===== src/rtl/div_result_bcd.sv =====
// div_result_bcd
//   Sequential binary-to-BCD converter placed after the divider. Captures one
//   quotient/remainder pair per input handshake, converts both operands in
//   parallel with shift-and-add-3 (double dabble), one bit per clock, and
//   offers the packed BCD result on an output handshake.
//
// Handshakes: a transfer happens on a rising edge where valid and ready are
//   both high. in_ready is high only in IDLE; out_valid is high only in DONE
//   and stays high, with stable data, until out_ready is seen. Neither ready
//   nor valid depends combinationally on the other side's signals.
//
// Ports:
//   clk        system clock, rising edge
//   rst        synchronous active-high reset
//   in_valid   q/r valid this cycle
//   in_ready   block can accept a pair (IDLE)
//   q, r       quotient / remainder, WIDTH bits
//   q_bcd      packed BCD quotient, digit 0 in bits [3:0]
//   r_bcd      packed BCD remainder, same packing
//   out_valid  q_bcd/r_bcd hold a finished result (DONE)
//   out_ready  consumer accepts the result
//   busy       conversion in progress (SHIFT)
//   dbg_state  current FSM state encoding (0 IDLE, 1 SHIFT, 2 DONE)

module div_result_bcd #(
   parameter int WIDTH  = 4,
   parameter int DIGITS = 2
) (
   input  logic                  clk,
   input  logic                  rst,
   input  logic                  in_valid,
   output logic                  in_ready,
   input  logic [WIDTH-1:0]      q,
   input  logic [WIDTH-1:0]      r,
   output logic [4*DIGITS-1:0]   q_bcd,
   output logic [4*DIGITS-1:0]   r_bcd,
   output logic                  out_valid,
   input  logic                  out_ready,
   output logic                  busy,
   output logic [1:0]            dbg_state
);

   localparam int CW = (WIDTH > 1) ? $clog2(WIDTH) : 1;

   typedef enum logic [1:0] {
      ST_IDLE  = 2'd0,
      ST_SHIFT = 2'd1,
      ST_DONE  = 2'd2
   } state_t;

   state_t state, state_nxt;

   logic [WIDTH-1:0]    q_bin, r_bin;
   logic [4*DIGITS-1:0] q_acc, r_acc;
   logic [4*DIGITS-1:0] q_adj, r_adj;
   logic [4*DIGITS-1:0] q_acc_nxt, r_acc_nxt;
   logic [CW-1:0]       count;
   logic                last_shift;

   // Every digit >= 5 gets +3 before the shift, so that the doubling carries
   // correctly into the next decade. Digits are never above 9 here, so the
   // sum always fits in 4 bits.
   function automatic logic [4*DIGITS-1:0] add3(input logic [4*DIGITS-1:0] b);
      logic [4*DIGITS-1:0] res;
      res = b;
      for (int i = 0; i < DIGITS; i++) begin
         if (b[4*i +: 4] >= 4'd5)
            res[4*i +: 4] = b[4*i +: 4] + 4'd3;
      end
      return res;
   endfunction

   always_comb begin
      q_adj     = add3(q_acc);
      r_adj     = add3(r_acc);
      // Binary MSB enters BCD bit 0 as the combined register shifts left.
      q_acc_nxt = {q_adj[4*DIGITS-2:0], q_bin[WIDTH-1]};
      r_acc_nxt = {r_adj[4*DIGITS-2:0], r_bin[WIDTH-1]};
   end

   assign last_shift = (state == ST_SHIFT) && (count == CW'(WIDTH - 1));

   // FSM state register
   always_ff @(posedge clk) begin
      if (rst)
         state <= ST_IDLE;
      else
         state <= state_nxt;
   end

   // FSM next-state logic
   always_comb begin
      state_nxt = state;
      case (state)
         ST_IDLE:  if (in_valid)   state_nxt = ST_SHIFT;
         ST_SHIFT: if (last_shift) state_nxt = ST_DONE;
         ST_DONE:  if (out_ready)  state_nxt = ST_IDLE;
         default:                  state_nxt = ST_IDLE;
      endcase
   end

   // Datapath: operand capture, shift/adjust, result registers
   always_ff @(posedge clk) begin
      if (rst) begin
         q_bin <= '0;
         r_bin <= '0;
         q_acc <= '0;
         r_acc <= '0;
         count <= '0;
         q_bcd <= '0;
         r_bcd <= '0;
      end else begin
         case (state)
            ST_IDLE: begin
               if (in_valid) begin
                  q_bin <= q;
                  r_bin <= r;
                  q_acc <= '0;
                  r_acc <= '0;
                  count <= '0;
               end
            end
            ST_SHIFT: begin
               q_bin <= q_bin << 1;
               r_bin <= r_bin << 1;
               q_acc <= q_acc_nxt;
               r_acc <= r_acc_nxt;
               count <= count + 1'b1;
               // Final shift result goes straight to the outputs so that it
               // is visible on the same edge that enters DONE.
               if (last_shift) begin
                  q_bcd <= q_acc_nxt;
                  r_bcd <= r_acc_nxt;
               end
            end
            default: ;
         endcase
      end
   end

   assign in_ready  = (state == ST_IDLE);
   assign busy      = (state == ST_SHIFT);
   assign out_valid = (state == ST_DONE);
   assign dbg_state = state;

endmodule


===== config.mk =====
export PLATFORM = ihp-sg13g2
export DESIGN_NAME = div_result_bcd
export DESIGN_NICKNAME = d
export VERILOG_FILES = /design/src/rtl/div_result_bcd.sv
export SDC_FILE = /design/constraint.sdc
export NUM_CORES = 1
export LEC_CHECK = 0
export BUFFER_PORTS_ARGS = -buffer_cell sg13g2_buf_2
export CAP_MARGIN = 20
export CORE_ASPECT_RATIO = 1.25
export CORE_MARGIN = 17
export CORE_UTILIZATION = 34
export CTS_CLUSTER_SIZE = 5
export DETAILED_ROUTE_END_ITERATION = 10
export PLACE_DENSITY_LB_ADDON = 0.15
export SLEW_MARGIN = 20
export SYNTH_ARGS = -nofsm -noshare
export SYNTH_HDL_FRONTEND = slang
export SYNTH_SLANG_ARGS = --single-unit

===== constraint.sdc =====
create_clock -name clk -period 0.9 [get_ports clk]
set_input_delay 0.09 -clock clk [delete_from_list [all_inputs] [get_ports clk]]
set_output_delay 0.09 -clock clk [all_outputs]
set_load 0.02 [all_outputs]

==> out/metrics.yaml, run 1 <==
synthesis:
  synthFlopType: "dfrbpq_1"
  synth_warnings: 1
  yosysTopAreaCell: "dfrbpq_1"
  synth_xor_area_share_pct: 0.742
  postSynthCellCount: 232
  synth.area.top_cells: "dfrbpq_1, o21ai_1, nand2_1, nor2_1, mux2_1"
  synth_comb_area_leader: "compound AO/OA/AOI/OAI gates"
  muxShareOfSynthArea_pct: 3.25
  synth_cell_types: 30
  synthSimpleGateAreaFrac_pct: 17.7
  ys_ff_latch: 44
  synth-compound-area-share_pct: 18.3
  yosysSeqAreaShare_pct: 55.1
  synth_top_area_share_pct: 55.1
  postSynthAreaPerCell_um2: 16.9
  netlist_area_mm2: 0.00391
floorplanning:
  die_area_mm2: 0.0200
  chipHeight_um: 154
  row_count: 31
  initial_core_util_pct: 35.0
  io_pins: 33
  tap-cell-count: 0
  core_mm2: 0.0112
  die_x_um: 130
drt:
  drc_errors: 0
  via_per_inst: 5.26
  drt-initial-drc-count: 78
  ant_nets: 0
  routedWlPerCell_um: 20.2
  wl_metal3_mm: 3.14
  wirelength_metal2_mm: 3.93
  first_pass_iters: 4
  wl_metal4_um: 55
  vias: 1851
  drt-total-wl_mm: 7.13
worst_setup_path:
  reg2reg_depth: 5
  timing_worst_setup_path_type: "reg -> reg"
  timing.rr.end: "q_bcd[7]"
  end_kind: "flip-flop"
  slowest_stage: "dfrbpq_2"
  crit_fanout: 8
  crit_required_ps: 1020
  critPathBufInv: 1
  critPathTopFamily: "simple AND/OR/NAND/NOR gates"
  path_cells: "and3_2 -> nand3_1 -> buf_4 -> a21oi_1 -> a21o_1"
  slowest_delay_ps: 220
  rrSetupSlack_ps: -1
  worstPathArrival_ps: 1020
  startpoint_type: "flip-flop"
  regToRegStartpoint: "dbg_state[0]"
timing:
  max_freq_mhz: 1110
  min_period_over_period_pct: 100
  drv_fanout: 0
  fin_crit_ps: 901
  finalWorstSetupSlack_ps: -1.45
  finalHoldViolations: 0
  skew_ps: 8.15
  hold_ws_ps: 41.5
  finalSetupViolCount: 1
  slew_headroom_pct: 90.6
  rsz0062_at_grt: "yes"
  slew_violations: 0
  worstMarginPinSlew_ps: 235
power:
  p_leak_uw: 0.400
  power_density_mw_per_mm2: 758
  ir_drop_v: 0.00637
global_route:
  grtUsageTotal_pct: 5.20
  grt_max_degree: 9
  grt-ovfl-total: 0
  grt_pass1_wl_mm: 11.6
  grt_pass1_vias: 1947
  antenna_found_initial: 0
finish:
  area_growth_pct: 29.4
  drive_gt1_share_pct: 23.3
  layout_common_cells: "o21ai_1, tiehi, buf_2, dfrbpq_1, nand2_1"
  fin_nets: 359
  antennaDiodeCount: 0
  layoutNonFillerInstCount: 352
  fillers: 714
job:
  maxCapViolations: 0
place:
  io_buffers: 32
  dp_hpwl_mm: 5.37
  gpl.final_weighted_congestion: 0.491
  dp_cells: 328
clocking:
  clk_latency_ps: 230
  cts-htree-levels: 3
  cts.clk_slew.worst_paths_ps: 50
  cts_hold_buf: 0
  cts_made_buffers: 9
  clock_path_buffers: 2
  tritoncts: "done"
  cts_root_buf: "buf_4"
  cts.sinks: 44
status:
  status: "finished, violations left"
  violations: "setup timing"
hold_path:
  min_path_type: "in -> reg"
  hold_path_end: "r_bin[0]"
  holdCritStartpoint: "r[0]"
  hold_depth: 3
## stage by stage
step	area (µm²)	total power [µW]	setup TNS, ps	worst slack, ps	utilization, %
2_1_floorplan	4230	2870	-2.27	-1.71	-
3_3_place_gp	4710	2960	-3.59	-3.59	42.1
3_5_place_dp	4710	2970	-11.2	-11.2	42.1
4_1_cts	4930	3850	0	0.0948	44.1
5_1_grt	5070	3990	-237	-30.9	45.3
6_report	5070	3840	-1.45	-1.45	45.3
## worst min-delay path: cells and delay by family
kind / cells / cell delay (ps)
buffers and inverters: 1 / 60
AND/OR/NAND/NOR: 1 / 40
AO/OA/AOI/OAI: 1 / 50
## layer usage
metal,part of all wire (%),vias to the layer above,track usage (%)
Metal1,-,1030,-
Metal2,55,803,13.2
Metal3,44,18,8.24
Metal4,0.77,0,0
Metal5,0,-,0
## sequential cells by signal, indices dropped and copies added (netlist names)
name,cells
count,2
q_acc,8
dbg_state,2
q_bin,4
r_acc,8
r_bcd,8
q_bcd,8
r_bin,4
## cell families (layout without fill, tap and decap cells)
group | Yosys count | count (layout)
DFF | 44 | 44
buffers and inverters | 20 | 97
and+or+nand+nor | 85 | 85
xor gates and xnor gates | 2 | 2
muxes | 7 | 7
AOI/OAI and AO/OA | 73 | 73
other | 1 | 44
## synth_stat cells, types with 2 or more instances
library cell,number
buf_1,4
a21oi_2,2
a21o_1,7
buf_8,2
nor2_1,27
nand2b_1,4
o21ai_1,44
dfrbpq_1,44
a22oi_1,7
inv_2,2
buf_4,3
inv_1,8
nand2_1,27
nor3_1,12
or2_1,2
a21oi_1,12
nor2b_1,3
nand3_1,4
mux2_1,7
## timing repair
action / CTS / global route
endpoints found under the setup margin: 10 / 31
setup buffers: 5 / 4
pin swaps: 2 / 10
gates resized for setup: 4 / 19
## area by class of cell
type	instances	area [µm²]	share of cell area, %
clock buffers	12	152	3.01
multi-input cells	167	1630	32.1
repair buffers	71	722	14.3
flip-flops and latches	44	2160	42.6
inverters	10	65.3	1.29
clock inverters	4	21.8	0.430
tie cells	44	319	6.30
## worst max-delay path by stage
stage / cells after the start / slack [ps] / startpoint / endpoint
3_5_place_dp: 5 / -10 / dbg_state[1] / r_bin[1]
6_report: 5 / -1 / dbg_state[0] / q_bcd[7]
5_1_grt: 5 / -30 / dbg_state[0] / q_bcd[7]
3_3_place_gp: 5 / -4 / dbg_state[1] / r_bin[1]
4_1_cts: 6 / 0.09 / dbg_state[1] / q_acc[3]
2_1_floorplan: 5 / -2 / dbg_state[1] / q_acc[3]
## power breakdown
group	total (µW)	switching, µW	internal [µW]
logic	263	140	124
registers	2700	17.3	2680
clock network	877	459	418
No activity file was read; power rests on OpenSTA's default activity.
==> run 2: changes to the inputs <==
Settings changed: CORE_MARGIN 17 to default, CTS_CLUSTER_DIAMETER from default to 30.
==> run 2 against run 1 <==
Largest cell class unchanged. Count of clock-buffer cells in the layout did not move. The flow now finishes without violations. Final area down 1.2%. Core utilization is 0.55 points lower.
==> out/metrics.yaml, run 2 (synthesis gave the netlist of run 1 again) <==
clocking:
  cts.clk_slew.worst_paths_ps: 50  # about the same
  clock_path_buffers: 2  # unchanged
  tritoncts: "done"
  cts_made_buffers: 9  # unchanged
  cts_root_buf: "buf_4"
  cts-htree-levels: 3  # unchanged
  cts.sinks: 44  # unchanged
  clk_latency_ps: 240  # about the same
finish:
  area_growth_pct: 27.9
  layout_common_cells: "o21ai_1, tiehi, dfrbpq_1, buf_2, nor2_1"
  fillers: 695  # -2.7%
  fin_nets: 349  # -2.8%
  antennaDiodeCount: 0  # unchanged
  final_core_util_pct: 44.7  # -0.55 points
  layoutNonFillerInstCount: 342  # -2.8%
  final_area_mm2: 0.00500  # -1.2%
  drive_gt1_share_pct: 21.6  # -1.7 points
global_route:
  grtUsageTotal_pct: 5.15  # -0.050 points
  grt-ovfl-total: 0  # unchanged
  grt_pass1_vias: 1874  # -3.7%
  grt_max_degree: 9  # unchanged
  grt_pass1_wl_mm: 11.4  # -2.2%
  antenna_found_initial: 0  # unchanged
timing:
  min_period_over_period_pct: 99.0  # -1.2 points
  max_freq_mhz: 1120  # +1.2%
  hold_ws_ps: 50.7  # +9.15 ps
  slew_headroom_pct: 92.1  # +1.5 points
  skew_ps: 7.32  # -0.826 ps
  slew_violations: 0  # unchanged
  rsz0062_at_grt: "yes"
  drv_fanout: 0  # unchanged
  fin_crit_ps: 891  # -10.7 ps
  finalSetupViolCount: 0  # -1
  finalHoldViolations: 0  # unchanged
  worstMarginPinSlew_ps: 199  # -36.5 ps
drt:
  first_pass_iters: 4  # unchanged
  wirelength_metal2_mm: 3.92  # about the same
  wl_metal3_mm: 2.96  # -5.7%
  via_per_inst: 5.13  # -2.5%
  wl_metal4_um: 57  # +3.6%
  drt-initial-drc-count: 63  # -19%
  ant_nets: 0  # unchanged
  drc_errors: 0  # unchanged
  vias: 1753  # -5.3%
  drt-total-wl_mm: 6.94  # -2.6%
  routedWlPerCell_um: 20.3  # +0.29%
power:
  p_leak_uw: 0.407  # +1.9%
  power.total_uw: 3820  # -0.51%
  power_density_mw_per_mm2: 764  # +0.72%
  ir_drop_v: 0.00760  # +19%
worst_setup_path:
  crit_fanout: 6  # -2
  startpoint_type: "flip-flop"
  timing_worst_setup_path_type: "reg -> reg"
  reg2reg_depth: 6  # +1
  regToRegStartpoint: "dbg_state[0]"
  crit_required_ps: 1000  # -20 ps
  timing.rr.end: "q_acc[1]"
  rrSetupSlack_ps: 9  # about the same
  end_kind: "flip-flop"
  worstPathArrival_ps: 1000  # -20 ps
place:
  gpl.final_weighted_congestion: 0.487  # -0.81%
  dp_cells: 324  # -1.2%
  dp_hpwl_mm: 5.20  # -3.2%
  io_buffers: 32  # unchanged
  placed_area_mm2: 0.00468  # -0.69%
floorplanning:
  io_pins: 33  # unchanged
  initial_core_util_pct: 35.0  # unchanged
  row_count: 31  # unchanged
  core_mm2: 0.0112  # unchanged
  chipHeight_um: 155  # +0.65%
  die_x_um: 131  # +0.77%
  tap-cell-count: 0  # unchanged
  die_area_mm2: 0.0203  # +1.4%
status:
  status: "completed"
hold_path:
  holdCritStartpoint: "r[0]"
  min_path_type: "in -> reg"
  hold_path_end: "r_bin[0]"
  hold_depth: 3  # unchanged
job:
  maxCapViolations: 0  # unchanged
run 2: area by class of cell:
class | instances | area [µm²] | area share [%]
Clock buffer | 12 | 152 | 3.05
Clock inverter | 4 | 21.8 | 0.435
Inverter | 10 | 61.7 | 1.23
Multi-Input combinational cell | 167 | 1600 | 32.0
Sequential cell | 44 | 2160 | 43.1
Tie cell | 44 | 319 | 6.38
Timing Repair Buffer | 61 | 688 | 13.7
run 2: timing repair:
| item | in CTS | in global routing |
|---|---|---|
| gates resized for setup | 6 | 15 |
| hold buffers | 0 | 0 |
| endpoints found under the setup margin | 13 | 32 |
| pin swaps | 2 | 7 |
| setup buffers | 1 | 3 |
run 2: worst max path at each step:
| stage | depth (start not counted) | endpoint | start |
|---|---|---|---|
| 6_report | 6 | q_acc[1] | dbg_state[0] |
| 5_1_grt | 6 | q_acc[2] | dbg_state[0] |
| 4_1_cts | 6 | q_acc[2] | dbg_state[0] |
| 3_5_place_dp | 6 | r_acc[5] | dbg_state[0] |
| 3_3_place_gp | 6 | q_acc[2] | dbg_state[0] |
| 2_1_floorplan | 5 | q_acc[3] | dbg_state[1] |
run 2: through the flow:
stage / TNS, ps / setup slack (ps)
after floorplan: -2.27 / -1.71
after global placement: -2.22 / -2.22
after detailed placement: -31.2 / -9.31
after CTS: -16.4 / -10.4
after global routing: -934 / -68.8
final: 0 / 9.28
run 2: where the power goes:
part / switching [µW] / internal, µW / total [µW]
sequential: 15.4 / 2680 / 2700
clock: 451 / 418 / 869
combinational: 133 / 121 / 254
run 2: critical path, stage by stage (launching register included):
cell	delay, ps
dfrbpq_2	200
buf_8	80
or2_2	150
a21oi_2	130
buf_8	110
nand2_1	50
o21ai_1	40
run 2: per-layer routing:
metal   part of all wire [%]  GRT usage [%]
Metal2                    57           13.1
Metal3                    43           7.78
Metal4                  0.82          0.496
Metal5                     0              0
==> run 3: changes to the inputs <==
Settings changed: MAX_ROUTING_LAYER from default to Metal4.
==> run 3 against run 2 <==
Flip-flop and latch count unchanged. Largest power group unchanged. Critical endpoint unchanged. Core utilization about the same. Register-to-register slack about the same. Final area about the same.
==> out/metrics.yaml, run 3 (synthesis gave the netlist of run 1 again) <==
status:
  status: "completed"
floorplanning:
  tap-cell-count: 0  # unchanged
  core_mm2: 0.0112  # unchanged
  chipHeight_um: 155  # unchanged
  io_pins: 33  # unchanged
  initial_core_util_pct: 35.0  # unchanged
  die_area_mm2: 0.0203  # unchanged
  row_count: 31  # unchanged
  die_x_um: 131  # unchanged
drt:
  drt-initial-drc-count: 50  # -21%
  ant_nets: 0  # unchanged
  drt-total-wl_mm: 6.95  # about the same
  wl_metal3_mm: 2.98  # +0.74%
  wirelength_metal2_mm: 3.93  # +0.13%
  first_pass_iters: 4  # unchanged
  via_per_inst: 5.16  # +0.74%
  wl_metal4_um: 36  # -37%
  routedWlPerCell_um: 20.3  # about the same
  drc_errors: 0  # unchanged
  vias: 1766  # +0.74%
timing:
  finalHoldViolations: 0  # unchanged
  finalWorstSetupSlack_ps: 3.41  # -5.86 ps
  hold_ws_ps: 53.5  # +2.82 ps
  worstMarginPinSlew_ps: 196  # -3.39 ps
  drv_fanout: 0  # unchanged
  finalSetupViolCount: 0  # unchanged
  rsz0062_at_grt: "yes"
  slew_violations: 0  # unchanged
  min_period_over_period_pct: 99.6  # +0.65 points
  max_freq_mhz: 1120  # -0.65%
  skew_ps: 7.48  # +0.163 ps
  fin_crit_ps: 897  # +5.86 ps
  slew_headroom_pct: 92.2  # +0.14 points
global_route:
  grt_max_degree: 9  # unchanged
  grt_pass1_wl_mm: 11.4  # +0.12%
  antenna_found_initial: 0  # unchanged
  grt_pass1_vias: 1874  # unchanged
  grtUsageTotal_pct: 7.19  # +2.0 points
  grt-ovfl-total: 0  # unchanged
worst_setup_path:
  worstPathArrival_ps: 1000  # about the same
  end_kind: "flip-flop"
  startpoint: "dbg_state[0]"
  crit_fanout: 6  # unchanged
  crit_required_ps: 1000  # about the same
  timing_worst_setup_path_type: "reg -> reg"
  startpoint_type: "flip-flop"
  regToRegStartpoint: "dbg_state[0]"
place:
  placed_area_mm2: 0.00468  # unchanged
  gpl.final_weighted_congestion: 0.603  # +24%
  dp_cells: 324  # unchanged
  pre_cts_ws_ps: -9.31  # unchanged
  io_buffers: 32  # unchanged
  dp_hpwl_mm: 5.20  # unchanged
power:
  p_leak_uw: 0.407  # about the same
  power.share.clock_pct: 22.8  # about the same
  p_comb_share_pct: 6.6  # about the same
  power_switching_uw: 600  # about the same
  p_seq_share_pct: 70.6  # about the same
  switching_share_pct: 15.7  # about the same
  p_int_uw: 3220  # about the same
  ir_drop_v: 0.00759  # -0.12%
  power_density_mw_per_mm2: 763  # about the same
job:
  maxCapViolations: 0  # unchanged
clocking:
  cts.clk_slew.worst_paths_ps: 50  # about the same
  clk_latency_ps: 240  # about the same
  cts_hold_buf: 0  # unchanged
  clock_path_buffers: 2  # unchanged
  tritoncts: "done"
  cts_made_buffers: 9  # unchanged
  cts_root_buf: "buf_4"
  cts.sinks: 44  # unchanged
  cts-htree-levels: 3  # unchanged
finish:
  antennaDiodeCount: 0  # unchanged
  layout_common_cells: "o21ai_1, tiehi, dfrbpq_1, buf_2, nor2_1"
  area_growth_pct: 28.0  # about the same
  layoutNonFillerInstCount: 342  # unchanged
  fin_nets: 349  # unchanged
  drive_gt1_share_pct: 21.9  # +0.29 points
  fillers: 694  # -0.14%
  final_area_mm2: 0.00501  # about the same
hold_path:
  min_path_type: "in -> reg"
  holdCritStartpoint: "r[0]"
==> run 3: final cells by class <==
class                   instances  area, µm²  share of cell area [%]
flip-flops and latches         44       2160                    43.1
multi-input cells             167       1610                    32.1
repair buffers                 61        688                    13.7
tie cells                      44        319                    6.38
clock buffers                  12        152                    3.04
inverters                      10       61.7                    1.23
clock inverters                 4       21.8                   0.435
==> run 3: worst max-delay path, cell delays in order, from the launching register on <==
cell	delay [ps]
dfrbpq_2	200
buf_8	80
or2_2	150
a21oi_2	130
buf_8	110
nand2_1	50
o21ai_1	40
==> run 3: final timing paths <==
check,endpoint,slack (ps),depth (start not counted)
max reg2reg,q_acc[1],3,6
min,r_bin[0],50,3
min reg2reg,r_bcd[4],280,2
max,q_acc[1],3,6
==> run 3: per-layer routing <==
layer	part of all wire [%]	GRT usage [%]
Metal2	57	13.4
Metal3	43	7.92
Metal4	0.52	0
Metal5	0	-
==> run 3: through the flow <==
step                power (µW)  TNS [ps]  util (%)
detailed placement        2960     -31.2      41.8
floorplan                 2870     -2.27         -
global route              3970     -1060      44.7
global placement          2960     -2.22      41.8
CTS                       3850     -16.4      43.8
finish                    3820         0      44.7
==> run 3: power by group through the flow <==
stage	Sequential (µW)	Combinational [µW]	Clock, µW
3_5_place_dp	2730	228	0
2_1_floorplan	2730	136	0
3_3_place_gp	2730	227	0
4_1_cts	2700	244	913
6_report	2700	254	869
5_1_grt	2700	284	996
==> run 3: repair_timing <==
| item | 4_1_cts | 5_1_grt |
|---|---|---|
| gates resized for setup | 6 | 16 |
| setup buffers | 1 | 3 |
| pin swaps | 2 | 7 |
| setup endpoints to repair | 13 | 33 |
| hold endpoints to repair | 0 | 0 |
